Note: the PDK is modified. The flow below ran on IHP SG13G2 with a modified .lib file, in which the cells' delays, pin capacitances and power were randomly rescaled. The results are therefore not those of the original IHP SG13G2. The other PDK files (.lef, .gds, wire RC) are unchanged.

### src/rtl/ntt_ctrl.sv
// Stage/address sequencer for an in-place radix-2 DIF NTT driving one pipelined butterfly.
// Optional cycle counter output cyc_cnt is enabled with `define NTT_CTRL_CYCCNT_EN.
module ntt_ctrl #(
  parameter int N      = 256,
  parameter int LOGN   = 8,
  parameter int RD_LAT = 1,
  parameter int BF_LAT = 8
) (
  input  logic            clk,
  input  logic            reset,
  input  logic            start,
  output logic            busy,
  output logic            done,
  output logic [3:0]      stage,
  output logic            rd_en,
  output logic [LOGN-1:0] rd_addr0,
  output logic [LOGN-1:0] rd_addr1,
  output logic [LOGN-2:0] tw_addr,
  output logic            wr_en,
  output logic [LOGN-1:0] wr_addr0,
  output logic [LOGN-1:0] wr_addr1
`ifdef NTT_CTRL_CYCCNT_EN
  ,
  output logic [31:0]     cyc_cnt
`endif
);

  localparam int D   = RD_LAT + BF_LAT;
  localparam int JW  = LOGN - 1;
  localparam int DCW = (D > 1) ? $clog2(D) : 1;
  localparam int WBW = 2 * LOGN + 1;

  localparam logic [JW-1:0]  J_LAST = JW'(N / 2 - 1);
  localparam logic [3:0]     S_LAST = 4'(LOGN - 1);
  localparam logic [DCW-1:0] D_LAST = DCW'(D - 1);

  typedef enum logic [1:0] {S_IDLE, S_ISSUE, S_DRAIN, S_DONE} state_t;

  state_t         state_q, state_n;
  logic [JW-1:0]  j_q, j_n;
  logic [3:0]     stage_q, stage_n;
  logic [DCW-1:0] dcnt_q, dcnt_n;

  logic            rd_en_n, busy_n, done_n;
  logic [LOGN-1:0] rd_addr0_n, rd_addr1_n;
  logic [LOGN-2:0] tw_addr_n;

  logic [LOGN-1:0] jx, hmask, k, a0;
  logic [3:0]      sh;

  // Write-back delay line: {vld, addr0, addr1}, D stages deep
  logic [WBW-1:0] wb_p [D];

  always_ff @(posedge clk or negedge reset) begin
    if (!reset) begin
      state_q  <= S_IDLE;
      j_q      <= '0;
      stage_q  <= '0;
      dcnt_q   <= '0;
      rd_en    <= 1'b0;
      rd_addr0 <= '0;
      rd_addr1 <= '0;
      tw_addr  <= '0;
      busy     <= 1'b0;
      done     <= 1'b0;
    end else begin
      state_q  <= state_n;
      j_q      <= j_n;
      stage_q  <= stage_n;
      dcnt_q   <= dcnt_n;
      rd_en    <= rd_en_n;
      rd_addr0 <= rd_addr0_n;
      rd_addr1 <= rd_addr1_n;
      tw_addr  <= tw_addr_n;
      busy     <= busy_n;
      done     <= done_n;
    end
  end

  always_comb begin
    state_n = state_q;
    j_n     = j_q;
    stage_n = stage_q;
    dcnt_n  = dcnt_q;
    case (state_q)
      S_IDLE: begin
        if (start) begin
          state_n = S_ISSUE;
          j_n     = '0;
          stage_n = '0;
        end
      end
      S_ISSUE: begin
        if (j_q == J_LAST) begin
          state_n = S_DRAIN;
          dcnt_n  = '0;
        end else begin
          j_n = j_q + 1'b1;
        end
      end
      S_DRAIN: begin
        // Wait until the last write of this stage has landed before rereading
        if (dcnt_q == D_LAST) begin
          if (stage_q == S_LAST) begin
            state_n = S_DONE;
            stage_n = '0;
          end else begin
            state_n = S_ISSUE;
            stage_n = stage_q + 4'd1;
            j_n     = '0;
          end
        end else begin
          dcnt_n = dcnt_q + 1'b1;
        end
      end
      S_DONE:  state_n = S_IDLE;
      default: state_n = S_IDLE;
    endcase
  end

  // Outputs are computed from the next state so they register in step with it
  always_comb begin
    jx         = {1'b0, j_n};
    sh         = 4'(LOGN - 1) - stage_n;
    hmask      = {LOGN{1'b1}} >> (stage_n + 4'd1);
    k          = jx & hmask;
    a0         = ((jx >> sh) << (sh + 4'd1)) | k;
    rd_en_n    = (state_n == S_ISSUE);
    rd_addr0_n = '0;
    rd_addr1_n = '0;
    tw_addr_n  = '0;
    if (rd_en_n) begin
      rd_addr0_n = a0;
      rd_addr1_n = a0 + (hmask + 1'b1);
      tw_addr_n  = JW'(k << stage_n);
    end
    busy_n = (state_n == S_ISSUE) || (state_n == S_DRAIN);
    done_n = (state_n == S_DONE);
  end

  always_ff @(posedge clk or negedge reset) begin
    if (!reset) begin
      for (int i = 0; i < D; i++) wb_p[i] <= '0;
    end else begin
      wb_p[0] <= {rd_en, rd_addr0, rd_addr1};
      for (int i = 1; i < D; i++) wb_p[i] <= wb_p[i-1];
    end
  end

  assign wr_en    = wb_p[D-1][WBW-1];
  assign wr_addr0 = wb_p[D-1][2*LOGN-1:LOGN];
  assign wr_addr1 = wb_p[D-1][LOGN-1:0];
  assign stage    = stage_q;

`ifdef NTT_CTRL_CYCCNT_EN
  // Loading 1 on start counts the first issue cycle, so a run totals LOGN*(N/2+D)+1
  always_ff @(posedge clk or negedge reset) begin
    if (!reset) begin
      cyc_cnt <= '0;
    end else if (state_q == S_IDLE && start) begin
      cyc_cnt <= 32'd1;
    end else if (busy && cyc_cnt != '1) begin
      cyc_cnt <= cyc_cnt + 32'd1;
    end
  end
`endif

endmodule

### config.mk
export PLATFORM = ihp-sg13g2
export DESIGN_NAME = ntt_ctrl
export DESIGN_NICKNAME = d
export VERILOG_FILES = /design/src/rtl/ntt_ctrl.sv
export SDC_FILE = /design/constraint.sdc
export NUM_CORES = 1
export LEC_CHECK = 0
export BUFFER_PORTS_ARGS = -buffer_cell sg13g2_buf_4
export CORE_MARGIN = 18
export CORE_UTILIZATION = 57
export CTS_CLUSTER_DIAMETER = 80
export DETAILED_ROUTE_END_ITERATION = 10
export HOLD_SLACK_MARGIN = 0.12
export LIB_FILES = /design/modified/sg13g2_stdcell_typ_1p20V_25C.lib
export PLACE_DENSITY = 0.92
export RECOVER_POWER = 25
export SLEW_MARGIN = 20
export SYNTH_ARGS = -nofsm -noshare
export SYNTH_HDL_FRONTEND = slang
export SYNTH_SLANG_ARGS = --single-unit
### constraint.sdc
create_clock -name clk -period 1.9 [get_ports clk]
set_input_delay 0.19 -clock clk [delete_from_list [all_inputs] [get_ports clk]]
set_output_delay 0.19 -clock clk [all_outputs]
set_load 0.1 [all_outputs]
### ihp-sg13g2_excerpts/config.mk
# Some lines of ihp-sg13g2/config.mk
# A value set with ?= is a default, which the design's own settings replace.
export DONT_USE_CELLS += \
sg13g2_lgcp_1 \
sg13g2_sighold \
sg13g2_slgcp_1 \
sg13g2_dfrbp_2
export CORE_MARGIN ?= 17.5
export PLACE_DENSITY ?= 0.65
export MIN_ROUTING_LAYER    ?= Metal2
export MAX_ROUTING_LAYER    ?= Metal5
### ihp-sg13g2_excerpts/tech.lef
# Some lines of ihp-sg13g2/lef/sg13g2_tech.lef
LAYER Metal2
  TYPE ROUTING ;
  DIRECTION VERTICAL ;
  PITCH 0.48 ;
  WIDTH 0.20 ;
END Metal2
LAYER Metal3
  TYPE ROUTING ;
  DIRECTION HORIZONTAL ;
  PITCH 0.42 ;
  WIDTH 0.20 ;
END Metal3
LAYER Metal4
  TYPE ROUTING ;
  DIRECTION VERTICAL ;
  PITCH 0.48 ;
  WIDTH 0.20 ;
END Metal4
LAYER Metal5
  TYPE ROUTING ;
  DIRECTION HORIZONTAL ;
  PITCH 0.42 ;
  WIDTH 0.20 ;
END Metal5
# Some lines of ihp-sg13g2/lef/sg13g2_stdcell.lef
SITE CoreSite
  CLASS CORE ;
  SIZE 0.48 BY 3.78 ;
END CoreSite
### ihp-sg13g2_excerpts/setRC.tcl
# Some lines of ihp-sg13g2/setRC.tcl
# Resistance in kohm and capacitance in pF, per um of wire. Final timing uses extracted values instead.
set_layer_rc -layer Metal2 -resistance 2.53519E-03 -capacitance 1.69121E-04
set_layer_rc -layer Metal3 -resistance 1.54329E-03 -capacitance 1.82832E-04
set_layer_rc -layer Metal4 -resistance 6.31424E-04 -capacitance 1.66454E-04
set_layer_rc -layer Metal5 -resistance 6.84051E-04 -capacitance 8.57431E-05
set_wire_rc -signal -resistance 2.07259E-03 -capacitance 1.73072E-04
set_wire_rc -clock -resistance 2.48603E-03 -capacitance 1.44812E-04
### ihp-sg13g2_excerpts/modified/cells.lib
/* modified .lib: these are not the original PDK's values */
/* Excerpt of the modified library that the flow read. Cells: for some kinds of gate, the type with
   the most instances after synthesis of run 1. It also covers part of the worst setup path after
   layout of run 1. Some of that path's arcs have their delay table, with only the index points near
   the path's slews and loads. The other tables are samples, cut to their first index points.
   Everything else is left out. */
/* /design/modified/sg13g2_stdcell_typ_1p20V_25C.lib (modified) */
library (sg13g2_stdcell_typ_1p20V_25C) {
  delay_model : table_lookup;
  capacitive_load_unit (1,pf);
  leakage_power_unit : "1pW";
  time_unit : "1ns";
  voltage_unit : "1V";
  nom_voltage : 1.2;
  power_lut_template (POWER_7x7ds1) {
    variable_1 : input_transition_time;
    variable_2 : total_output_net_capacitance;
  }
  lu_table_template (TIMING_DELAY_7x7ds1) {
    variable_1 : input_net_transition;
    variable_2 : total_output_net_capacitance;
  }
  power_lut_template (passive_POWER_7x1ds1) {
    variable_1 : input_transition_time;
  }
  cell (sg13g2_a21oi_1) {
    area : 9.072;
    cell_leakage_power : 69.831;
    pin (Y) {
      direction : "output";
      function : "!((A1*A2)+B1)";
      timing () {
        related_pin : "A1";
        timing_sense : negative_unate;
        timing_type : combinational;
        cell_fall (TIMING_DELAY_7x7ds1) {
          index_1 ("0.0966, 0.174");
          index_2 ("0.001, 0.0234, 0.039");
          values ( \
            "0.0466702, 0.119875, 0.163806", \
            "0.0590691, 0.145, 0.191375" \
          );
        }
      }
      internal_power () {
        related_pin : "B1";
        rise_power (POWER_7x7ds1) {
          index_1 ("0.0186, 0.0966");
          index_2 ("0.001, 0.0234");
          values ( \
            "0.0020284, 0.00243311", \
            "0.00197463, 0.00220801" \
          );
        }
      }
    }
    pin (A1) {
      direction : "input";
      capacitance : 0.00409893;
    }
    pin (A2) {
      direction : "input";
      capacitance : 0.00414731;
    }
    pin (B1) {
      direction : "input";
      capacitance : 0.00391447;
    }
  }
  cell (sg13g2_and2_1) {
    area : 9.072;
    cell_leakage_power : 61.9245;
    pin (X) {
      direction : "output";
      function : "(A*B)";
      timing () {
        related_pin : "A";
        timing_sense : positive_unate;
        timing_type : combinational;
        cell_rise (TIMING_DELAY_7x7ds1) {
          index_1 ("0.0186, 0.0966, 0.174");
          index_2 ("0.001, 0.0234");
          values ( \
            "0.0696124, 0.141836", \
            "0.103412, 0.176657", \
            "0.125592, 0.199705" \
          );
        }
      }
    }
    pin (A) {
      direction : "input";
      capacitance : 0.00233916;
    }
    pin (B) {
      direction : "input";
      capacitance : 0.00233323;
    }
  }
  cell (sg13g2_buf_1) {
    area : 7.2576;
    cell_leakage_power : 66.1902;
    pin (X) {
      direction : "output";
      function : "A";
      timing () {
        related_pin : "A";
        timing_sense : positive_unate;
        timing_type : combinational;
        cell_fall (TIMING_DELAY_7x7ds1) {
          index_1 ("0.0186, 0.0966");
          index_2 ("0.0234, 0.039, 0.0648");
          values ( \
            "0.0992597, 0.131352, 0.184155", \
            "0.130765, 0.162918, 0.215763" \
          );
        }
      }
    }
    pin (A) {
      direction : "input";
      capacitance : 0.00230866;
    }
  }
  cell (sg13g2_dfrbpq_1) {
    area : 48.9888;
    cell_leakage_power : 239.943;
    pin (Q) {
      direction : "output";
      function : "IQ";
      timing () {
        related_pin : "CLK";
        timing_sense : non_unate;
        timing_type : rising_edge;
        cell_fall (TIMING_DELAY_7x7ds1) {
          index_1 ("0.0186, 0.0966");
          index_2 ("0.0234, 0.039");
          values ( \
            "0.215392, 0.251043", \
            "0.254259, 0.290051" \
          );
        }
      }
    }
    pin (CLK) {
      direction : "input";
      capacitance : 0.00290816;
      internal_power () {
        rise_power (passive_POWER_7x1ds1) {
          index_1 ("0.0186, 0.0966");
          values ( \
            "0.013698, 0.013219" \
          );
        }
      }
    }
    pin (D) {
      direction : "input";
      capacitance : 0.0014906;
    }
    pin (RESET_B) {
      direction : "input";
      capacitance : 0.00534099;
    }
    ff (IQ,IQN) {
      clear : "RESET_B'";
      clocked_on : "CLK";
      next_state : "D";
    }
  }
  cell (sg13g2_inv_1) {
    area : 5.4432;
    cell_leakage_power : 42.2121;
    pin (Y) {
      direction : "output";
      function : "!(A)";
      timing () {
        related_pin : "A";
        timing_sense : negative_unate;
        timing_type : combinational;
        cell_rise (TIMING_DELAY_7x7ds1) {
          index_1 ("0.0186, 0.0966, 0.174");
          index_2 ("0.001, 0.0234");
          values ( \
            "0.0230325, 0.0950845", \
            "0.0446134, 0.142664", \
            "0.0553944, 0.180354" \
          );
        }
      }
    }
    pin (A) {
      direction : "input";
      capacitance : 0.00329757;
    }
  }
  cell (sg13g2_mux2_1) {
    area : 18.144;
    cell_leakage_power : 105.926;
    pin (X) {
      direction : "output";
      function : "(!S*A0)+(S*A1)";
      timing () {
        related_pin : "A0";
        timing_sense : positive_unate;
        timing_type : combinational;
        cell_rise (TIMING_DELAY_7x7ds1) {
          index_1 ("0.0966, 0.174");
          index_2 ("0.001, 0.0234, 0.039");
          values ( \
            "0.114972, 0.186207, 0.23087", \
            "0.139235, 0.211366, 0.256173" \
          );
        }
      }
    }
    pin (A0) {
      direction : "input";
      capacitance : 0.00347569;
    }
    pin (A1) {
      direction : "input";
      capacitance : 0.00360576;
    }
    pin (S) {
      direction : "input";
      capacitance : 0.00631289;
    }
  }
  cell (sg13g2_nand2_1) {
    area : 7.2576;
    cell_leakage_power : 40.6228;
    pin (Y) {
      direction : "output";
      function : "!(A*B)";
      timing () {
        related_pin : "A";
        timing_sense : negative_unate;
        timing_type : combinational;
        cell_rise (TIMING_DELAY_7x7ds1) {
          index_1 ("0.0186, 0.0966");
          index_2 ("0.001, 0.0234");
          values ( \
            "0.0215821, 0.0825173", \
            "0.0415203, 0.123037" \
          );
        }
      }
      internal_power () {
        related_pin : "B";
        rise_power (POWER_7x7ds1) {
          index_1 ("0.0186, 0.0966");
          index_2 ("0.001, 0.0234");
          values ( \
            "0.00178388, 0.0019188", \
            "0.00164437, 0.00179431" \
          );
        }
      }
    }
    pin (A) {
      direction : "input";
      capacitance : 0.00268391;
    }
    pin (B) {
      direction : "input";
      capacitance : 0.00276965;
    }
  }
  cell (sg13g2_nor2_1) {
    area : 7.2576;
    cell_leakage_power : 71.3142;
    pin (Y) {
      direction : "output";
      function : "!(A+B)";
    }
    pin (A) {
      direction : "input";
      capacitance : 0.0031319;
    }
    pin (B) {
      direction : "input";
      capacitance : 0.00300663;
    }
  }
  cell (sg13g2_nor3_1) {
    area : 9.072;
    pin (Y) {
      direction : "output";
      function : "!(A+B+C)";
      timing () {
        related_pin : "B";
        timing_sense : negative_unate;
        timing_type : combinational;
        cell_fall (TIMING_DELAY_7x7ds1) {
          index_1 ("0.174, 0.3294");
          index_2 ("0.001, 0.0234, 0.039");
          values ( \
            "0.0535395, 0.119029, 0.150483", \
            "0.0693562, 0.158894, 0.199041" \
          );
        }
      }
    }
    pin (A) {
      direction : "input";
      capacitance : 0.00310131;
    }
    pin (B) {
      direction : "input";
      capacitance : 0.00311293;
    }
    pin (C) {
      direction : "input";
      capacitance : 0.00298572;
    }
  }
  cell (sg13g2_o21ai_1) {
    area : 9.072;
    cell_leakage_power : 79.7832;
    pin (Y) {
      direction : "output";
      function : "!((A1+A2)*B1)";
      timing () {
        related_pin : "A1";
        timing_sense : negative_unate;
        timing_type : combinational;
        cell_rise (TIMING_DELAY_7x7ds1) {
          index_1 ("0.0186, 0.0966, 0.174");
          index_2 ("0.001, 0.0234");
          values ( \
            "0.0634994, 0.212446", \
            "0.0905809, 0.24323", \
            "0.10819, 0.269577" \
          );
        }
      }
    }
    pin (A1) {
      direction : "input";
      capacitance : 0.00445045;
    }
    pin (A2) {
      direction : "input";
      capacitance : 0.00440959;
    }
    pin (B1) {
      direction : "input";
      capacitance : 0.00423671;
    }
  }
  cell (sg13g2_or2_1) {
    area : 9.072;
    cell_leakage_power : 79.2775;
    pin (X) {
      direction : "output";
      function : "(A+B)";
      timing () {
        related_pin : "A";
        timing_sense : positive_unate;
        timing_type : combinational;
        cell_fall (TIMING_DELAY_7x7ds1) {
          index_1 ("0.0186, 0.0966");
          index_2 ("0.001, 0.0234");
          values ( \
            "0.0593461, 0.100721", \
            "0.0781363, 0.120037" \
          );
        }
      }
    }
    pin (A) {
      direction : "input";
      capacitance : 0.00271563;
    }
    pin (B) {
      direction : "input";
      capacitance : 0.00252683;
    }
  }
  cell (sg13g2_xnor2_1) {
    area : 14.5152;
    cell_leakage_power : 105.174;
    pin (Y) {
      direction : "output";
      function : "!(A^B)";
      timing () {
        related_pin : "A";
        timing_sense : non_unate;
        timing_type : combinational;
        cell_rise (TIMING_DELAY_7x7ds1) {
          index_1 ("0.0186, 0.0966, 0.174");
          index_2 ("0.001, 0.0234, 0.039");
          values ( \
            "0.0587478, 0.201328, 0.298455", \
            "0.0884928, 0.23607, 0.333589", \
            "0.106971, 0.266076, 0.364438" \
          );
        }
      }
    }
    pin (A) {
      direction : "input";
      capacitance : 0.00719589;
    }
    pin (B) {
      direction : "input";
      capacitance : 0.00651304;
    }
  }
}
The following results are with the modified .lib, not the original.
Word-level counts from Yosys, hierarchy flattened --
Cells that the tools add are included.
Storage, ports and cells: register bits 196, latch bits 0, RAM bits 0, memory bits (read-only) 0, input bits 3, output and inout bits 47, word-level logic and storage cells 68, memories kept 0
Operators by class: add/sub/neg operators 8, multipliers 0, divide/modulo/power cells 0, $lt $le $gt $ge 0, eq/ne operators 11, shift-type cells 4, multiplexer cells 20, bitwise gates (word level) 2, reduce and logical (&&, ||, !) cells 4
Operator list (number):
- $mux W7 | 5
- $pmux W7 S3 | 1
- $mux W4 | 5
- $add A4 B1 Y4 const B | 4
- $mux W8 | 2
- $pmux W4 S2 | 2
- $add A8 B1 Y8 const B | 1
- $add A8 B8 Y8 | 1
- $and A7 B8 Y8 | 1
- $eq A2 B2 Y1 const B | 4
- $mux W2 | 4
- $or A8 B8 Y8 | 1
- $pmux W2 S4 | 1
- $shl A8 B4 Y7 | 1
- $shl A8 B4 Y8 | 1
- $shr A7 B4 Y8 | 1
- $shr A8 B4 Y8 const A | 1
- $add A7 B1 Y7 const B | 1
- $eq A7 B7 Y1 const B | 1
- $eq A2 B1 Y1 const B | 2
- $eq A4 B3 Y1 const B | 1
- $eq A4 B4 Y1 const B | 1
- $ne A2 B2 Y1 const B | 2
- $sub A3 B4 Y4 const A | 1
- other kinds (4) | 4

Logic depth before layout (Yosys ltp) --
Gate-level depths: netlist of run 1.
word-level depth 10, gate-level depth with buffers 13, gate-level depth less buffers 10

Worst setup path after synthesis of run 1 --
No wires, ideal clock.
path kind reg2reg, start reg stage_q[1] (netlist: stage[1]), end reg rd_addr1[2], setup time 122 ps, arrival 1827 ps, data required time 1778 ps, path slack -49 ps, cell stages (with the launch flop) 11, buffers on the path 1, clock period less this slack 1949 ps, cells stage by stage dfrbpq_1 -> nand3b_1 -> or2_1 -> buf_2 -> a221oi_1 -> and4_1 -> a221oi_1 -> o21ai_1 -> a22oi_1 -> o21ai_1 -> nand2b_1
Between the ends: cells in the longest elaborated chain, start to end 10, elaborated cells between the ends (all ways) 24, those cells by class add/sub: 6; eq/ne: 2; shift: 3; mux: 11; bitwise: 2
RTL lines:
- from (decl) | line 41 | logic [3:0] stage_q, stage_n;
- from (signal assigned) | line 69 | stage_q <= stage_n;
- $add A4 B1 Y4 / $eq A4 B3 Y1 (equally long branches) | line 109, 104
- $mux W4 | line 104 | if (stage_q == S_LAST) begin
- $mux W4 | line 103 | if (dcnt_q == D_LAST) begin
- $pmux W4 S2 | line 85 | case (state_q)
- $sub A3 B4 Y4 / $add A4 B1 Y4 (equally long branches) | line 124, 125
- $add A4 B1 Y4 (tied with other cells) | line 127 | a0 = ((jx >> sh) << (sh + 4'd1)) | k;
- $shl A8 B4 Y8 / $and A7 B8 Y8 (equally long branches) | line 127, 126
- $or A8 B8 Y8 | line 127
- $add A8 B8 Y8 | line 134 | rd_addr1_n = a0 + (hmask + 1'b1);
- $mux W8 * | line 132 | if (rd_en_n) begin
- net rd_addr1_n[2] | line 45 | logic [LOGN-1:0] rd_addr0_n, rd_addr1_n;
- to (signal assigned) | line 73 | rd_addr1 <= rd_addr1_n;
- to (decl) | line 17 | output logic [LOGN-1:0] rd_addr1,
The timed path passes the listed nets; every way through them passes the cells marked *. A chain may end at the register's enable or synchronous reset.

Worst setup path in the final report of run 1 --
start reg state_q[1], end reg rd_addr1[7]
Between the ends: cells in the longest elaborated chain, start to end 8, elaborated cells between the ends (all ways) 22, those cells by class add/sub: 5; eq/ne: 4; shift: 3; mux: 7; bitwise: 2; reduce/logical: 1
RTL lines:
- from (decl) | line 39 | state_t state_q, state_n;
- from (signal assigned) | line 67 | state_q <= state_n;
- $eq A2 B2 Y1 / $logic_not A2 Y1 (equally long branches) | line 85
- $pmux W4 S2 | line 85
- $sub A3 B4 Y4 / $add A4 B1 Y4 (equally long branches) | line 124, 125
- $add A4 B1 Y4 (tied with other cells) | line 127
- $shl A8 B4 Y8 / $and A7 B8 Y8 (equally long branches) | line 127, 126
- $or A8 B8 Y8 | line 127
- $add A8 B8 Y8 | line 134
- $mux W8 * | line 132
- net rd_addr1_n[7] | line 45
Marks and branches as above.

The excerpt's cells in the synthesized netlist of run 1 --
Cells by type:
- dfrbpq_1 | number 196, area of all instances 9601.8 um^2
- nand2_1 | number 35, area of all instances 254.0 um^2
- nor2_1 | number 33, area of all instances 239.5 um^2
- buf_1 | number 30, area of all instances 217.7 um^2
- a21oi_1 | number 29, area of all instances 263.1 um^2
- o21ai_1 | number 26, area of all instances 235.9 um^2
- nor3_1 | number 24, area of all instances 217.7 um^2
- inv_1 | number 20, area of all instances 108.9 um^2
- or2_1 | number 10, area of all instances 90.7 um^2
- mux2_1 | number 8, area of all instances 145.2 um^2
- and2_1 | number 6, area of all instances 54.4 um^2
- xnor2_1 | number 4, area of all instances 58.1 um^2
- other types (20) | number 102, area of all instances 1226.3 um^2
- total | number 523, area of all instances 12713.3 um^2

Slew, load and delay along the final worst setup path of run 1 --
Extracted parasitics: loads include the wires, and delays are computed at the effective capacitance, not at the whole load.
Launch: path kind reg2reg, clock arrival at the launching flip-flop 0.3351 ns
Arc by arc:
- dfrbpq_1 | pins CLK->Q, edge in and out rise->fall, input wire delay 0.0000 ns, input slew 0.0286 ns, fanout 6, load capacitance 0.0264 pF, arc delay 0.2270 ns
- buf_1 | pins A->X, edge in and out fall->fall, input wire delay 0.0004 ns, input slew 0.0892 ns, fanout 6, load capacitance 0.0299 pF, arc delay 0.1410 ns
- or2_1 | pins A->X, edge in and out fall->fall, input wire delay 0.0001 ns, input slew 0.0908 ns, fanout 4, load capacitance 0.0215 pF, arc delay 0.1150 ns
- o21ai_1 | pins A2->Y, edge in and out fall->rise, input wire delay 0.0001 ns, input slew 0.0537 ns, fanout 1, load capacitance 0.0077 pF, arc delay 0.1136 ns
- mux2_1 | pins A0->X, edge in and out rise->rise, input wire delay 0.0001 ns, input slew 0.1058 ns, fanout 2, load capacitance 0.0111 pF, arc delay 0.1500 ns
- buf_1 | pins A->X, edge in and out rise->rise, input wire delay 0.0001 ns, input slew 0.0649 ns, fanout 7, load capacitance 0.0342 pF, arc delay 0.1519 ns
- buf_1 | pins A->X, edge in and out rise->rise, input wire delay 0.0007 ns, input slew 0.1334 ns, fanout 5, load capacitance 0.0260 pF, arc delay 0.1533 ns
- a21oi_1 | pins A1->Y, edge in and out rise->fall, input wire delay 0.0002 ns, input slew 0.1035 ns, fanout 4, load capacitance 0.0274 pF, arc delay 0.1332 ns
- nor4_1 | pins B->Y, edge in and out fall->rise, input wire delay 0.0004 ns, input slew 0.1212 ns, fanout 3, load capacitance 0.0144 pF, arc delay 0.2264 ns
- nor3_1 | pins B->Y, edge in and out rise->fall, input wire delay 0.0002 ns, input slew 0.2205 ns, fanout 1, load capacitance 0.0087 pF, arc delay 0.0833 ns
- o21ai_1 | pins A1->Y, edge in and out fall->rise, input wire delay 0.0001 ns, input slew 0.0593 ns, fanout 2, load capacitance 0.0121 pF, arc delay 0.1524 ns
- a21oi_1 | pins A2->Y, edge in and out rise->fall, input wire delay 0.0002 ns, input slew 0.1452 ns, fanout 1, load capacitance 0.0057 pF, arc delay 0.0732 ns
End of the path: arrival 2.0578 ns, data required time 2.1084 ns, path slack 0.0506 ns

The following results are with the modified .lib, not the original.
==> impl_results.html, run 1 <==
<table>
<tr><th>Metric</th><th>Value</th></tr>
<tr><th colspan="2">Synth</th></tr>
<tr><td>Net count after synthesis</td><td>526</td></tr>
<tr><td>Distinct cell type count after synthesis</td><td>32</td></tr>
<tr><td>Ys flop type</td><td>sg13g2_dfrbpq_1</td></tr>
<tr><td>Gate count after technology mapping</td><td>523</td></tr>
<tr><td>Sequential share of the synthesized area</td><td>0.755</td></tr>
<tr><td>Post-Syn Area</td><td>12700 µm²</td></tr>
<tr><td>Synthesis Warnings</td><td>1</td></tr>
<tr><td>Syn Area/Cell</td><td>24.3 µm²</td></tr>
<tr><td>Flip-flop and latch count after synthesis</td><td>196</td></tr>
<tr><th colspan="2">Outcome</th></tr>
<tr><td>Failing checks</td><td>max-fanout violations</td></tr>
<tr><td>Run status</td><td>complete, but fails checks</td></tr>
<tr><th colspan="2">Min path</th></tr>
<tr><td>Cell depth of the worst hold path</td><td>0</td></tr>
<tr><td>Worst min-delay path category</td><td>register to register</td></tr>
<tr><th colspan="2">Place</th></tr>
<tr><td>Instance area after placement</td><td>13600 µm²</td></tr>
<tr><td>Placer congestion estimate</td><td>0.542</td></tr>
<tr><td>Pre-CTS worst setup slack</td><td>0.0729 ns</td></tr>
<tr><td>Number of instances in the placed design</td><td>603</td></tr>
<tr><td>Number of input and output port buffers inserted</td><td>49</td></tr>
<tr><td>Detailed placement HPWL</td><td>13900 µm</td></tr>
<tr><th colspan="2">Layout</th></tr>
<tr><td>Leading cell type in the layout, fill and taps excluded</td><td>sg13g2_dfrbpq_1</td></tr>
<tr><td>Share of layout cells above drive strength 1</td><td>0.174</td></tr>
<tr><td>Non-filler instance count after layout</td><td>660</td></tr>
<tr><td>Total number of nets in the final design</td><td>661</td></tr>
<tr><td>Most used cells in the layout excluding fill and tap cells</td><td>sg13g2_dfrbpq_1, sg13g2_buf_1, sg13g2_buf_4</td></tr>
<tr><td>Count of filler cells inserted in the layout</td><td>833</td></tr>
<tr><td>Antenna diode count</td><td>0</td></tr>
<tr><td>P&amp;R area growth vs syn</td><td>19.7%</td></tr>
<tr><td>Post-route cell area</td><td>15200 µm²</td></tr>
<tr><td>Final design utilization</td><td>0.694</td></tr>
<tr><th colspan="2">Clock network</th></tr>
<tr><td>Clock root buffer</td><td>sg13g2_buf_8</td></tr>
<tr><td>Clock network latency to the later pin of the worst-skew pair</td><td>0.34 ns</td></tr>
<tr><td>TritonCTS Buffers</td><td>49</td></tr>
<tr><td>Buffer levels on the longest clock path</td><td>3</td></tr>
<tr><td>Count of clock tree sinks</td><td>196</td></tr>
<tr><td>Clock-pin slew of the registers on the worst-case setup and hold paths</td><td>0.03 ns</td></tr>
<tr><td>Clock H-tree levels</td><td>5</td></tr>
<tr><td>CTS tree</td><td>built</td></tr>
<tr><th colspan="2">Timing</th></tr>
<tr><td>Fin crit period</td><td>1.85 ns</td></tr>
<tr><td>Portion of the clock cycle consumed by the worst path in the final layout</td><td>0.973</td></tr>
<tr><td>Accumulated negative setup slack</td><td>0 ns</td></tr>
<tr><td>Measured slew at the worst slew-check pin</td><td>0.299 ns</td></tr>
<tr><td>Hold slack final</td><td>0.190 ns</td></tr>
<tr><td>Worst path setup slack after routing</td><td>0.0506 ns</td></tr>
<tr><td>Setup-violating endpoint count in the final report</td><td>0</td></tr>
<tr><td>Max-fanout violation count</td><td>1</td></tr>
<tr><td>Fmax achieved</td><td>541 MHz</td></tr>
<tr><td>Max_slew headroom</td><td>0.881</td></tr>
<tr><td>Setup repair after global routing missed its margin</td><td>yes</td></tr>
<tr><td>Max Transition Viols Final</td><td>0</td></tr>
<tr><td>Number of failing hold endpoints at the final stage</td><td>0</td></tr>
<tr><td>Clock skew</td><td>0.00887 ns</td></tr>
<tr><th colspan="2">Floorplan</th></tr>
<tr><td>Total number of placement rows</td><td>39</td></tr>
<tr><td>Tapcells inserted</td><td>0</td></tr>
<tr><td>I/O pin count</td><td>50</td></tr>
<tr><td>Die Outline Area</td><td>34400 µm²</td></tr>
<tr><td>Die boundary height</td><td>185 µm</td></tr>
<tr><td>Initial core utilization</td><td>0.580</td></tr>
<tr><td>Standard cell core area</td><td>21900 µm²</td></tr>
<tr><td>Die outline width</td><td>185 µm</td></tr>
<tr><th colspan="2">Global route</th></tr>
<tr><td>Remaining global-route overflow</td><td>0</td></tr>
<tr><td>Total Routing Usage GR</td><td>0.0803</td></tr>
<tr><td>Antenna violations before repair</td><td>0</td></tr>
<tr><td>Number of global-route vias before repair</td><td>4525</td></tr>
<tr><td>Wire length of the first global-routing pass</td><td>31500 µm</td></tr>
<tr><td>Largest net degree at the start of global routing</td><td>17</td></tr>
<tr><th colspan="2">Worst setup path</th></tr>
<tr><td>Critical Path End Type</td><td>register</td></tr>
<tr><td>Critical-path top delay cell</td><td>sg13g2_dfrbpq_1</td></tr>
<tr><td>Critical path buffer and inverter count</td><td>3</td></tr>
<tr><td>Nature of the critical path startpoint</td><td>register</td></tr>
<tr><td>Depth of the most critical reg-to-reg path</td><td>11</td></tr>
<tr><td>Highest fanout seen on the critical path</td><td>7</td></tr>
<tr><td>Most prevalent standard cell on the critical path</td><td>sg13g2_buf_1</td></tr>
<tr><td>Required time at the endpoint of the critical path</td><td>2.11 ns</td></tr>
<tr><td>Maximum cell stage delay along the critical path</td><td>0.23 ns</td></tr>
<tr><td>Family with the most delay on the worst path</td><td>compound AO/OA/AOI/OAI gates</td></tr>
<tr><td>Arrival time at the worst endpoint</td><td>2.06 ns</td></tr>
<tr><td>Series of cell instances along the critical path</td><td>buf_1 &gt; or2_1 &gt; o21ai_1 &gt; mux2_1 &gt; buf_1 &gt; buf_1 &gt; a21oi_1 &gt; nor4_1 &gt; nor3_1 &gt; o21ai_1 &gt; a21oi_1</td></tr>
<tr><td>Setup CP Type</td><td>register to register</td></tr>
<tr><td>Levels on crit path</td><td>11</td></tr>
<tr><th colspan="2">Drt</th></tr>
<tr><td>Per-cell via count in the routed design</td><td>7.02</td></tr>
<tr><td>DRT antenna net count</td><td>0</td></tr>
<tr><td>WL per Instance</td><td>30.4 µm</td></tr>
<tr><td>DRT iter0 DRCs</td><td>526</td></tr>
<tr><td>Number of detailed-route iterations in the first pass</td><td>5</td></tr>
<tr><td>Vias after detailed routing</td><td>4633</td></tr>
<tr><td>Routed WL</td><td>20000 µm</td></tr>
<tr><td>DRC violation count after routing</td><td>0</td></tr>
<tr><th colspan="2">Pwr</th></tr>
<tr><td>Internal power of the cells</td><td>11.9 mW</td></tr>
<tr><td>Leakage</td><td>303 nW</td></tr>
<tr><td>Clock Power Share</td><td>0.221</td></tr>
<tr><td>Peak supply drop</td><td>7460 µV</td></tr>
<tr><td>Gate power share</td><td>0.150</td></tr>
<tr><td>Total power divided by cell area</td><td>995 nW/µm²</td></tr>
<tr><td>PnR Total Power</td><td>15.1 mW</td></tr>
<tr><td>Switching pwr</td><td>3.27 mW</td></tr>
<tr><td>Sequential power share</td><td>0.629</td></tr>
<tr><td>Sw Ratio</td><td>0.216</td></tr>
<tr><th colspan="2">Run</th></tr>
<tr><td>Max-cap violations</td><td>0</td></tr>
</table>
[worst paths after layout]
path / start / endpoint / slack (ns)
setup reg to reg: state_q[1] / rd_addr1[7] / 0.05
hold reg to reg: wb_p[65] / wb_p[48] / 0.19
max in group asynchronous: reset / wr_addr1[5] / 0.85
hold / removal: wb_p[65] / wb_p[48] / 0.19
min in group asynchronous: reset / j_q[5] / 0.40
setup / recovery: state_q[1] / rd_addr1[7] / 0.05
[cell families after synthesis]
family / synth area share
AND/OR/NAND/NOR: 0.118
XOR/XNOR: 0.00457
multiplexers: 0.0130
flip-flops: 0.755
AO/OA/AOI/OAI: 0.0771
buffers and inverters: 0.0318
[timing repair]
action	4_1_cts	5_1_grt
setup buffers	0	3
endpoints found under the hold margin	3	0
gates resized for setup	0	7
hold buffers	1	0
setup endpoints to repair	0	12
[cells in the mapped netlist, types with 2 or more instances]
cell type | n | area, µm²
sg13g2_o21ai_1 | 26 | 236
sg13g2_nand3_1 | 16 | 145
sg13g2_a21oi_1 | 29 | 263
sg13g2_xnor2_1 | 4 | 58.1
sg13g2_buf_2 | 4 | 36.3
sg13g2_and3_1 | 5 | 63.5
sg13g2_inv_1 | 20 | 109
sg13g2_mux2_1 | 8 | 145
sg13g2_or4_1 | 5 | 72.6
sg13g2_buf_1 | 30 | 218
sg13g2_a22oi_1 | 5 | 54.2
sg13g2_and4_1 | 2 | 29.0
sg13g2_nor2_1 | 33 | 240
sg13g2_nand2_1 | 35 | 254
sg13g2_nand3b_1 | 3 | 38.1
sg13g2_a21o_1 | 13 | 165
sg13g2_nand2b_1 | 9 | 81.6
sg13g2_and2_1 | 6 | 54.4
sg13g2_nor3_1 | 24 | 218
sg13g2_nor2b_1 | 4 | 36.3
sg13g2_or3_1 | 4 | 50.8
sg13g2_or2_1 | 10 | 90.7
sg13g2_a221oi_1 | 18 | 261
sg13g2_nor4_1 | 7 | 76.2
sg13g2_dfrbpq_1 | 196 | 9600
[power by group through the flow]
stage          Clock, mW  Combinational, mW  Sequential [mW]
2_1_floorplan          0              0.993             10.1
3_3_place_gp           0               2.18             9.54
3_5_place_dp           0               2.22             9.58
4_1_cts             3.40               2.24             9.55
5_1_grt             3.56               2.37             9.63
6_report            3.35               2.26             9.53
[registers in the layout, summed over array words and instances, names as in the netlist, 2 cells and up]
name and count:
state_q 2, wb_p 136, tw_addr 7, rd_addr1 8
j_q 7, dcnt_q 4, stage 4, wr_addr0 8
wr_addr1 8, rd_addr0 8
[layer usage]
layer   track usage  wire length, µm
Metal2        0.226            10800
Metal3        0.101             7010
Metal4      0.00919             2200
Metal5            0               82
[layout make-up]
class | instances | area [µm²] | area share
flip-flops and latches | 196 | 9610 | 0.631
clock inverters | 4 | 21.8 | 0.00143
multi-input cells | 271 | 2720 | 0.178
repair buffers | 119 | 1240 | 0.0813
clock buffers | 49 | 1500 | 0.0988
inverters | 21 | 131 | 0.00858
[worst reg2reg max path: cells and delay by family (launching register included)]
kind            cells  stage delay, ns
simple gates        3            0.43
buf+inv             3            0.44
flops               1            0.23
compound gates      4            0.46
mux                 1            0.15
Note: power is estimated with default switching activity, not from simulation.
==> run 2, diff against run 1 <==
--- a/config.mk
+++ b/config.mk
@@ -14,6 +14,7 @@
 export LIB_FILES = /design/modified/sg13g2_stdcell_typ_1p20V_25C.lib
 export PLACE_DENSITY = 0.92
 export RECOVER_POWER = 25
+export REMOVE_ABC_BUFFERS = 1
 export SLEW_MARGIN = 20
 export SYNTH_ARGS = -nofsm -noshare
 export SYNTH_HDL_FRONTEND = slang
The following results are with the modified .lib, not the original.
==> impl_results.html, run 2 (same netlist as run 1, synthesis figures left out) <==
<table>
<tr><th>Metric</th><th>Value</th></tr>
<tr><th colspan="2">Global route</th></tr>
<tr><td>Wire length of the first global-routing pass</td><td>30600 µm</td></tr>
<tr><td>Remaining global-route overflow</td><td>0</td></tr>
<tr><td>Total Routing Usage GR</td><td>0.0771</td></tr>
<tr><td>Number of global-route vias before repair</td><td>4437</td></tr>
<tr><td>Largest net degree at the start of global routing</td><td>17</td></tr>
<tr><td>Antenna violations before repair</td><td>0</td></tr>
<tr><th colspan="2">Worst setup path</th></tr>
<tr><td>Critical-path top delay cell</td><td>sg13g2_dfrbpq_1</td></tr>
<tr><td>Highest fanout seen on the critical path</td><td>6</td></tr>
<tr><td>Required time at the endpoint of the critical path</td><td>2.11 ns</td></tr>
<tr><td>Nature of the critical path startpoint</td><td>register</td></tr>
<tr><td>Reg-to-reg startpoint</td><td>j_q[0]</td></tr>
<tr><td>Maximum cell stage delay along the critical path</td><td>0.25 ns</td></tr>
<tr><td>Worst setup path startpoint</td><td>j_q[0]</td></tr>
<tr><td>Series of cell instances along the critical path</td><td>nand4_1 &gt; buf_1 &gt; and2_1 &gt; a21oi_1 &gt; and3_1 &gt; inv_2 &gt; mux2_1 &gt; a22oi_1 &gt; or4_1 &gt; and3_1 &gt; a21oi_1</td></tr>
<tr><td>Setup CP Type</td><td>register to register</td></tr>
<tr><td>Depth of the most critical reg-to-reg path</td><td>11</td></tr>
<tr><td>Critical Path End Type</td><td>register</td></tr>
<tr><td>Arrival time at the worst endpoint</td><td>2.02 ns</td></tr>
<tr><th colspan="2">Pwr</th></tr>
<tr><td>Total power divided by cell area</td><td>992 nW/µm²</td></tr>
<tr><td>PnR Total Power</td><td>15.1 mW</td></tr>
<tr><td>Peak supply drop</td><td>7000 µV</td></tr>
<tr><td>Internal power of the cells</td><td>11.9 mW</td></tr>
<tr><td>Sequential power share</td><td>0.632</td></tr>
<tr><td>Leakage</td><td>304 nW</td></tr>
<tr><td>Sw Ratio</td><td>0.213</td></tr>
<tr><td>Switching pwr</td><td>3.21 mW</td></tr>
<tr><td>Gate power share</td><td>0.148</td></tr>
<tr><td>Clock Power Share</td><td>0.220</td></tr>
<tr><th colspan="2">Place</th></tr>
<tr><td>Detailed placement HPWL</td><td>13500 µm</td></tr>
<tr><td>Number of instances in the placed design</td><td>596</td></tr>
<tr><td>Placer congestion estimate</td><td>0.540</td></tr>
<tr><td>Number of input and output port buffers inserted</td><td>49</td></tr>
<tr><th colspan="2">Drt</th></tr>
<tr><td>WL per Instance</td><td>29.1 µm</td></tr>
<tr><td>Number of detailed-route iterations in the first pass</td><td>5</td></tr>
<tr><td>Vias after detailed routing</td><td>4557</td></tr>
<tr><td>Routed WL</td><td>19100 µm</td></tr>
<tr><td>Per-cell via count in the routed design</td><td>6.95</td></tr>
<tr><td>DRC violation count after routing</td><td>0</td></tr>
<tr><td>DRT iter0 DRCs</td><td>536</td></tr>
<tr><td>DRT antenna net count</td><td>0</td></tr>
<tr><th colspan="2">Min path</th></tr>
<tr><td>Worst Hold Launch</td><td>wb_p[87]</td></tr>
<tr><td>Cell depth of the worst hold path</td><td>0</td></tr>
<tr><td>Worst min-delay path category</td><td>register to register</td></tr>
<tr><th colspan="2">Clock network</th></tr>
<tr><td>Buffer levels on the longest clock path</td><td>3</td></tr>
<tr><td>Clock network latency to the later pin of the worst-skew pair</td><td>0.34 ns</td></tr>
<tr><td>Clock H-tree levels</td><td>5</td></tr>
<tr><td>Clock-pin slew of the registers on the worst-case setup and hold paths</td><td>0.03 ns</td></tr>
<tr><td>CTS tree</td><td>built</td></tr>
<tr><td>TritonCTS Buffers</td><td>49</td></tr>
<tr><td>Count of clock tree sinks</td><td>196</td></tr>
<tr><td>Clock root buffer</td><td>sg13g2_buf_8</td></tr>
<tr><th colspan="2">Floorplan</th></tr>
<tr><td>I/O pin count</td><td>50</td></tr>
<tr><td>Die Outline Area</td><td>34400 µm²</td></tr>
<tr><td>Standard cell core area</td><td>21900 µm²</td></tr>
<tr><td>Total number of placement rows</td><td>39</td></tr>
<tr><td>Die boundary height</td><td>185 µm</td></tr>
<tr><td>Tapcells inserted</td><td>0</td></tr>
<tr><td>Initial core utilization</td><td>0.580</td></tr>
<tr><td>Die outline width</td><td>185 µm</td></tr>
<tr><th colspan="2">Layout</th></tr>
<tr><td>Register with the highest flop count</td><td>wb_p</td></tr>
<tr><td>Total number of nets in the final design</td><td>657</td></tr>
<tr><td>Most used cells in the layout excluding fill and tap cells</td><td>sg13g2_dfrbpq_1, sg13g2_buf_1, sg13g2_buf_4</td></tr>
<tr><td>Final design utilization</td><td>0.693</td></tr>
<tr><td>Share of layout cells above drive strength 1</td><td>0.175</td></tr>
<tr><td>Leading cell type in the layout, fill and taps excluded</td><td>sg13g2_dfrbpq_1</td></tr>
<tr><td>P&amp;R area growth vs syn</td><td>19.6%</td></tr>
<tr><td>Antenna diode count</td><td>0</td></tr>
<tr><td>Largest register FFs</td><td>136</td></tr>
<tr><td>Non-filler instance count after layout</td><td>656</td></tr>
<tr><th colspan="2">Timing</th></tr>
<tr><td>Max-fanout violation count</td><td>1</td></tr>
<tr><td>Setup-violating endpoint count in the final report</td><td>0</td></tr>
<tr><td>Max_slew headroom</td><td>0.889</td></tr>
<tr><td>Max Transition Viols Final</td><td>0</td></tr>
<tr><td>Fin crit period</td><td>1.81 ns</td></tr>
<tr><td>Fmax achieved</td><td>553 MHz</td></tr>
<tr><td>Portion of the clock cycle consumed by the worst path in the final layout</td><td>0.952</td></tr>
<tr><td>Number of failing hold endpoints at the final stage</td><td>0</td></tr>
<tr><td>Clock skew</td><td>0.00777 ns</td></tr>
<tr><td>Measured slew at the worst slew-check pin</td><td>0.279 ns</td></tr>
<tr><th colspan="2">Run</th></tr>
<tr><td>Max-cap violations</td><td>0</td></tr>
<tr><th colspan="2">Outcome</th></tr>
<tr><td>Run status</td><td>complete, but fails checks</td></tr>
<tr><td>Failing checks</td><td>max-fanout violations</td></tr>
</table>
[run 2: worst max-delay path, delay by kind of cell, from the launching register on]
kind,cells,cell delay (ns)
buffers and inverters,2,0.22
flip-flops,1,0.25
multiplexers,1,0.21
AND/OR/NAND/NOR,5,0.78
AO/OA/AOI/OAI,3,0.24
[run 2: through the flow]
step	setup slack [ns]	TNS, ns	hold slack, ns	cell area [µm²]
2_1_floorplan	-0.354	-5.22	0.189	12400
3_3_place_gp	0.144	0	0.190	13600
3_5_place_dp	0.0788	0	0.190	13600
4_1_cts	0.0714	0	0.182	15100
5_1_grt	-0.0357	-0.0357	0.194	15200
6_report	0.0911	0	0.195	15200
[run 2: final timing paths]
kind,slack (ns),to
min in group asynchronous,0.40,rd_addr0[7]
max,0.09,rd_addr1[6]
min,0.20,wb_p[70]
max reg2reg,0.09,rd_addr1[6]
max in group asynchronous,0.83,wb_p[104]
min reg2reg,0.20,wb_p[70]
[run 2: layer usage]
| metal | vias to the layer above | global-route usage | wire length [µm] |
|---|---|---|---|
| Metal5 | - | 0 | 13 |
| Metal4 | 5 | 0.00302 | 1370 |
| Metal3 | 279 | 0.105 | 7310 |
| Metal2 | 2054 | 0.213 | 10400 |
| Metal1 | 2219 | - | - |
[run 2: layout make-up]
type	count	area, µm²
clock buffer	49	1500
sequential	196	9610
timing repair buffer	115	1200
fill	833	6740
clock inverter	4	21.8
inverter	21	134
multi-input combinational	271	2730
[run 2: what timing repair did]
action,4_1_cts,5_1_grt
setup buffers,0,6
setup endpoints to repair,0,12
resized for setup,0,12
hold buffers,1,0
hold endpoints to repair,1,0
[run 2: power by group through the flow]
stage,sequential (mW),clock (mW),combinational (mW)
final,9.54,3.32,2.23
after CTS,9.56,3.36,2.21
after detailed placement,9.61,0,2.20
after floorplan,10.5,0,0.520
after global placement,9.55,0,2.17
after global routing,9.63,3.54,2.34
==> run 3, diff against run 2 <==
--- a/config.mk
+++ b/config.mk
@@ -5,14 +5,15 @@
 export SDC_FILE = /design/constraint.sdc
 export NUM_CORES = 1
 export LEC_CHECK = 0
+export ABC_AREA = 1
 export BUFFER_PORTS_ARGS = -buffer_cell sg13g2_buf_4
 export CORE_MARGIN = 18
-export CORE_UTILIZATION = 57
+export CORE_UTILIZATION = 60
 export CTS_CLUSTER_DIAMETER = 80
 export DETAILED_ROUTE_END_ITERATION = 10
 export HOLD_SLACK_MARGIN = 0.12
 export LIB_FILES = /design/modified/sg13g2_stdcell_typ_1p20V_25C.lib
-export PLACE_DENSITY = 0.92
+export PLACE_DENSITY = 0.95
 export RECOVER_POWER = 25
 export REMOVE_ABC_BUFFERS = 1
 export SLEW_MARGIN = 20
==> constraint.sdc (replaced) <==
create_clock -name clk -period 2.31 [get_ports clk]
set_input_delay 0.231 -clock clk [delete_from_list [all_inputs] [get_ports clk]]
set_output_delay 0.231 -clock clk [all_outputs]
set_load 0.1 [all_outputs]
The following results are with the modified .lib, not the original.
==> impl_results.html, run 3 <==
<table>
<tr><th>Metric</th><th>Value</th></tr>
<tr><th colspan="2">Outcome</th></tr>
<tr><td>Run status</td><td>complete, but fails checks</td></tr>
<tr><td>Failing checks</td><td>max-fanout violations</td></tr>
<tr><th colspan="2">Drt</th></tr>
<tr><td>Routed WL</td><td>16000 µm</td></tr>
<tr><td>Per-cell via count in the routed design</td><td>6.24</td></tr>
<tr><td>Vias after detailed routing</td><td>3878</td></tr>
<tr><td>Metal3 WL post-DR</td><td>5670 µm</td></tr>
<tr><td>Top metal layer carrying routed signals</td><td>Metal5</td></tr>
<tr><td>Routed length on Metal2</td><td>9450 µm</td></tr>
<tr><td>DRC violation count after routing</td><td>0</td></tr>
<tr><td>Number of detailed-route iterations in the first pass</td><td>4</td></tr>
<tr><td>WL per Instance</td><td>25.8 µm</td></tr>
<tr><td>DRT iter0 DRCs</td><td>403</td></tr>
<tr><td>DRT antenna net count</td><td>0</td></tr>
<tr><td>Wire length on Metal4</td><td>894 µm</td></tr>
<tr><th colspan="2">Synth</th></tr>
<tr><td>Cell with the most instances after synthesis</td><td>sg13g2_dfrbpq_1</td></tr>
<tr><td>Gate count after technology mapping</td><td>496</td></tr>
<tr><td>Sequential share of the synthesized area</td><td>0.786</td></tr>
<tr><td>Leading cell types by total area after synthesis</td><td>sg13g2_dfrbpq_1, sg13g2_nor2_1, sg13g2_a21oi_1</td></tr>
<tr><td>Post-Syn Area</td><td>12200 µm²</td></tr>
<tr><td>Most common library cells after synthesis</td><td>sg13g2_dfrbpq_1, sg13g2_nor2_1, sg13g2_inv_1</td></tr>
<tr><td>Share of the synthesized area in the top cell type</td><td>0.786</td></tr>
<tr><td>Ys flop type</td><td>sg13g2_dfrbpq_1</td></tr>
<tr><td>Distinct cell type count after synthesis</td><td>29</td></tr>
<tr><td>Flip-flop and latch count after synthesis</td><td>196</td></tr>
<tr><td>Post-synthesis cell type with the largest combined area</td><td>sg13g2_dfrbpq_1</td></tr>
<tr><td>Synthesis Warnings</td><td>1</td></tr>
<tr><td>Syn Area/Cell</td><td>24.6 µm²</td></tr>
<tr><th colspan="2">Pwr</th></tr>
<tr><td>PnR Total Power</td><td>13.2 mW</td></tr>
<tr><td>Peak supply drop</td><td>5540 µV</td></tr>
<tr><td>Leakage</td><td>255 nW</td></tr>
<tr><td>Total power divided by cell area</td><td>903 nW/µm²</td></tr>
<tr><th colspan="2">Timing</th></tr>
<tr><td>Portion of the clock cycle consumed by the worst path in the final layout</td><td>0.810</td></tr>
<tr><td>Accumulated negative setup slack</td><td>0 ns</td></tr>
<tr><td>Hold slack final</td><td>0.181 ns</td></tr>
<tr><td>Setup repair after global routing missed its margin</td><td>no</td></tr>
<tr><td>Fmax achieved</td><td>535 MHz</td></tr>
<tr><td>Max_slew headroom</td><td>0.889</td></tr>
<tr><td>Setup-violating endpoint count in the final report</td><td>0</td></tr>
<tr><td>Max-fanout violation count</td><td>1</td></tr>
<tr><td>Fin crit period</td><td>1.87 ns</td></tr>
<tr><td>Measured slew at the worst slew-check pin</td><td>0.279 ns</td></tr>
<tr><td>Clock skew</td><td>0.0203 ns</td></tr>
<tr><td>Max Transition Viols Final</td><td>0</td></tr>
<tr><td>Number of failing hold endpoints at the final stage</td><td>0</td></tr>
<tr><th colspan="2">Layout</th></tr>
<tr><td>Final design utilization</td><td>0.734</td></tr>
<tr><td>Antenna diode count</td><td>0</td></tr>
<tr><td>Share of layout cells above drive strength 1</td><td>0.250</td></tr>
<tr><td>P&amp;R area growth vs syn</td><td>19.4%</td></tr>
<tr><td>Count of filler cells inserted in the layout</td><td>729</td></tr>
<tr><td>Leading cell type in the layout, fill and taps excluded</td><td>sg13g2_dfrbpq_1</td></tr>
<tr><td>Post-route cell area</td><td>14600 µm²</td></tr>
<tr><td>Register with the highest flop count</td><td>wb_p</td></tr>
<tr><td>Largest register FFs</td><td>136</td></tr>
<tr><td>Total number of nets in the final design</td><td>622</td></tr>
<tr><td>Most used cells in the layout excluding fill and tap cells</td><td>sg13g2_dfrbpq_1, sg13g2_nor2_1, sg13g2_buf_4</td></tr>
<tr><th colspan="2">Worst setup path</th></tr>
<tr><td>Critical Path End Type</td><td>register</td></tr>
<tr><td>Setup CP Type</td><td>register to register</td></tr>
<tr><td>Reg-to-reg endpoint</td><td>rd_addr0[6]</td></tr>
<tr><td>Highest fanout seen on the critical path</td><td>7</td></tr>
<tr><td>Depth of the most critical reg-to-reg path</td><td>21</td></tr>
<tr><td>Maximum cell stage delay along the critical path</td><td>0.23 ns</td></tr>
<tr><td>Nature of the critical path startpoint</td><td>register</td></tr>
<tr><td>Arrival time at the worst endpoint</td><td>2.07 ns</td></tr>
<tr><td>R2R Setup Slk</td><td>0.44 ns</td></tr>
<tr><td>Required time at the endpoint of the critical path</td><td>2.51 ns</td></tr>
<tr><td>Critical-path top delay cell</td><td>sg13g2_dfrbpq_1</td></tr>
<tr><td>Most prevalent standard cell on the critical path</td><td>sg13g2_nor2_2</td></tr>
<tr><td>Series of cell instances along the critical path</td><td>inv_2 &gt; nor2_2 &gt; inv_2 &gt; nor2_2 &gt; nor2_1 &gt; nor3_2 &gt; buf_1 &gt; buf_1 &gt; nor2_2 &gt; inv_2 &gt; nor2_1 &gt; nor2_1 &gt; nor2_2 &gt; nor2_2 &gt; nor2_2 &gt; nor2_1 &gt; nor2_1 &gt; nor2b_1 &gt; nor2_2 &gt; nor2_1 &gt; a21oi_1</td></tr>
<tr><td>Reg-to-reg startpoint</td><td>state_q[1]</td></tr>
<tr><th colspan="2">Clock network</th></tr>
<tr><td>Clock root buffer</td><td>sg13g2_buf_8</td></tr>
<tr><td>Count of clock tree sinks</td><td>196</td></tr>
<tr><td>Number of gates given a new drive strength after cts</td><td>0</td></tr>
<tr><td>CTS tree</td><td>built</td></tr>
<tr><td>Clock H-tree levels</td><td>5</td></tr>
<tr><td>TritonCTS Buffers</td><td>49</td></tr>
<tr><td>Buffer levels on the longest clock path</td><td>3</td></tr>
<tr><td>Clock network latency to the later pin of the worst-skew pair</td><td>0.34 ns</td></tr>
<tr><td>Clock-pin slew of the registers on the worst-case setup and hold paths</td><td>0.03 ns</td></tr>
<tr><th colspan="2">Floorplan</th></tr>
<tr><td>Die boundary height</td><td>179 µm</td></tr>
<tr><td>Standard cell core area</td><td>19900 µm²</td></tr>
<tr><td>Tapcells inserted</td><td>0</td></tr>
<tr><td>Die outline width</td><td>179 µm</td></tr>
<tr><td>I/O pin count</td><td>50</td></tr>
<tr><td>Initial core utilization</td><td>0.615</td></tr>
<tr><td>Die Outline Area</td><td>31900 µm²</td></tr>
<tr><td>Total number of placement rows</td><td>37</td></tr>
<tr><th colspan="2">Global route</th></tr>
<tr><td>Number of global-route vias before repair</td><td>3896</td></tr>
<tr><td>Wire length of the first global-routing pass</td><td>26100 µm</td></tr>
<tr><td>Largest net degree at the start of global routing</td><td>17</td></tr>
<tr><td>Remaining global-route overflow</td><td>0</td></tr>
<tr><td>Antenna violations before repair</td><td>0</td></tr>
<tr><td>Total Routing Usage GR</td><td>0.0710</td></tr>
<tr><th colspan="2">Min path</th></tr>
<tr><td>Worst Hold Launch</td><td>wb_p[127]</td></tr>
<tr><td>Cell depth of the worst hold path</td><td>0</td></tr>
<tr><td>WHS Endpoint</td><td>wb_p[110]</td></tr>
<tr><td>Worst min-delay path category</td><td>register to register</td></tr>
<tr><th colspan="2">Place</th></tr>
<tr><td>Number of input and output port buffers inserted</td><td>49</td></tr>
<tr><td>Instance area after placement</td><td>13100 µm²</td></tr>
<tr><td>Detailed placement HPWL</td><td>11600 µm</td></tr>
<tr><td>Placer congestion estimate</td><td>0.469</td></tr>
<tr><th colspan="2">Run</th></tr>
<tr><td>Max-cap violations</td><td>0</td></tr>
</table>
## run 3: cell count changes after synthesis, sizes merged, moves of 8 or more
cell	previous run	this run
nor2	33	89
inv	21	44
a221oi	18	0
o21ai	26	8
buf	35	21
nand3	16	5
a21oi	29	38
mux2	9	0
nor2b	4	13
or2	10	1
a21o	13	5
## run 3: power by group
part / switching [mW] / internal [mW]
Sequential: 0.239 / 8.03
Clock: 1.00 / 1.73
Combinational: 1.70 / 0.479
Total: 2.94 / 10.2
## run 3: per-stage QoR
stage,setup WS [ns],instances
6_report,0.439,621
5_1_grt,0.226,621
4_1_cts,0.455,621
3_5_place_dp,0.465,567
3_3_place_gp,0.565,567
2_1_floorplan,0.609,475
## run 3: worst max path at each step
stage,start,endpoint,cells past startpoint
after floorplan,stage[0],rd_addr0[6],15
after global placement,state_q[1],rd_addr1[7],17
after detailed placement,state_q[1],rd_addr1[7],17
after CTS,state_q[1],rd_addr1[7],17
after global routing,state_q[1],rd_addr0[6],21
final,state_q[1],rd_addr0[6],21
## run 3: metal layers
layer | vias up | global-route usage
Metal5 | - | 0
Metal4 | 2 | 0.00227
Metal3 | 168 | 0.0931
Metal2 | 1711 | 0.201
Metal1 | 1997 | -
## run 3: cell type report
type | instances | area, µm² | share of cell area
repair buffers | 93 | 1040 | 0.0712
clock buffers | 49 | 1500 | 0.103
flip-flops and latches | 196 | 9600 | 0.658
inverters | 44 | 270 | 0.0185
multi-input cells | 235 | 2160 | 0.148
clock inverters | 4 | 21.8 | 0.00149
## run 3: timing repair
action                     CTS  global route
setup buffers                0             0
hold endpoints to repair     1             0
hold buffers                 1             0
setup endpoints to repair    0             0
## run 3: worst max-delay path: cells and delay by family, from the launching register on
family,cells,cell delay (ns)
AND/OR/NAND/NOR,15,0.99
AO/OA/AOI/OAI,1,0.05
flip-flops,1,0.23
buffers and inverters,5,0.50
## run 3: cells by family after synthesis
| family | share of synthesized area |
|---|---|
| buffers and inverters | 0.0380 |
| AOI/OAI and AO/OA | 0.0456 |
| DFF | 0.786 |
| and+or+nand+nor | 0.130 |
| xor gates and xnor gates | 0.00119 |
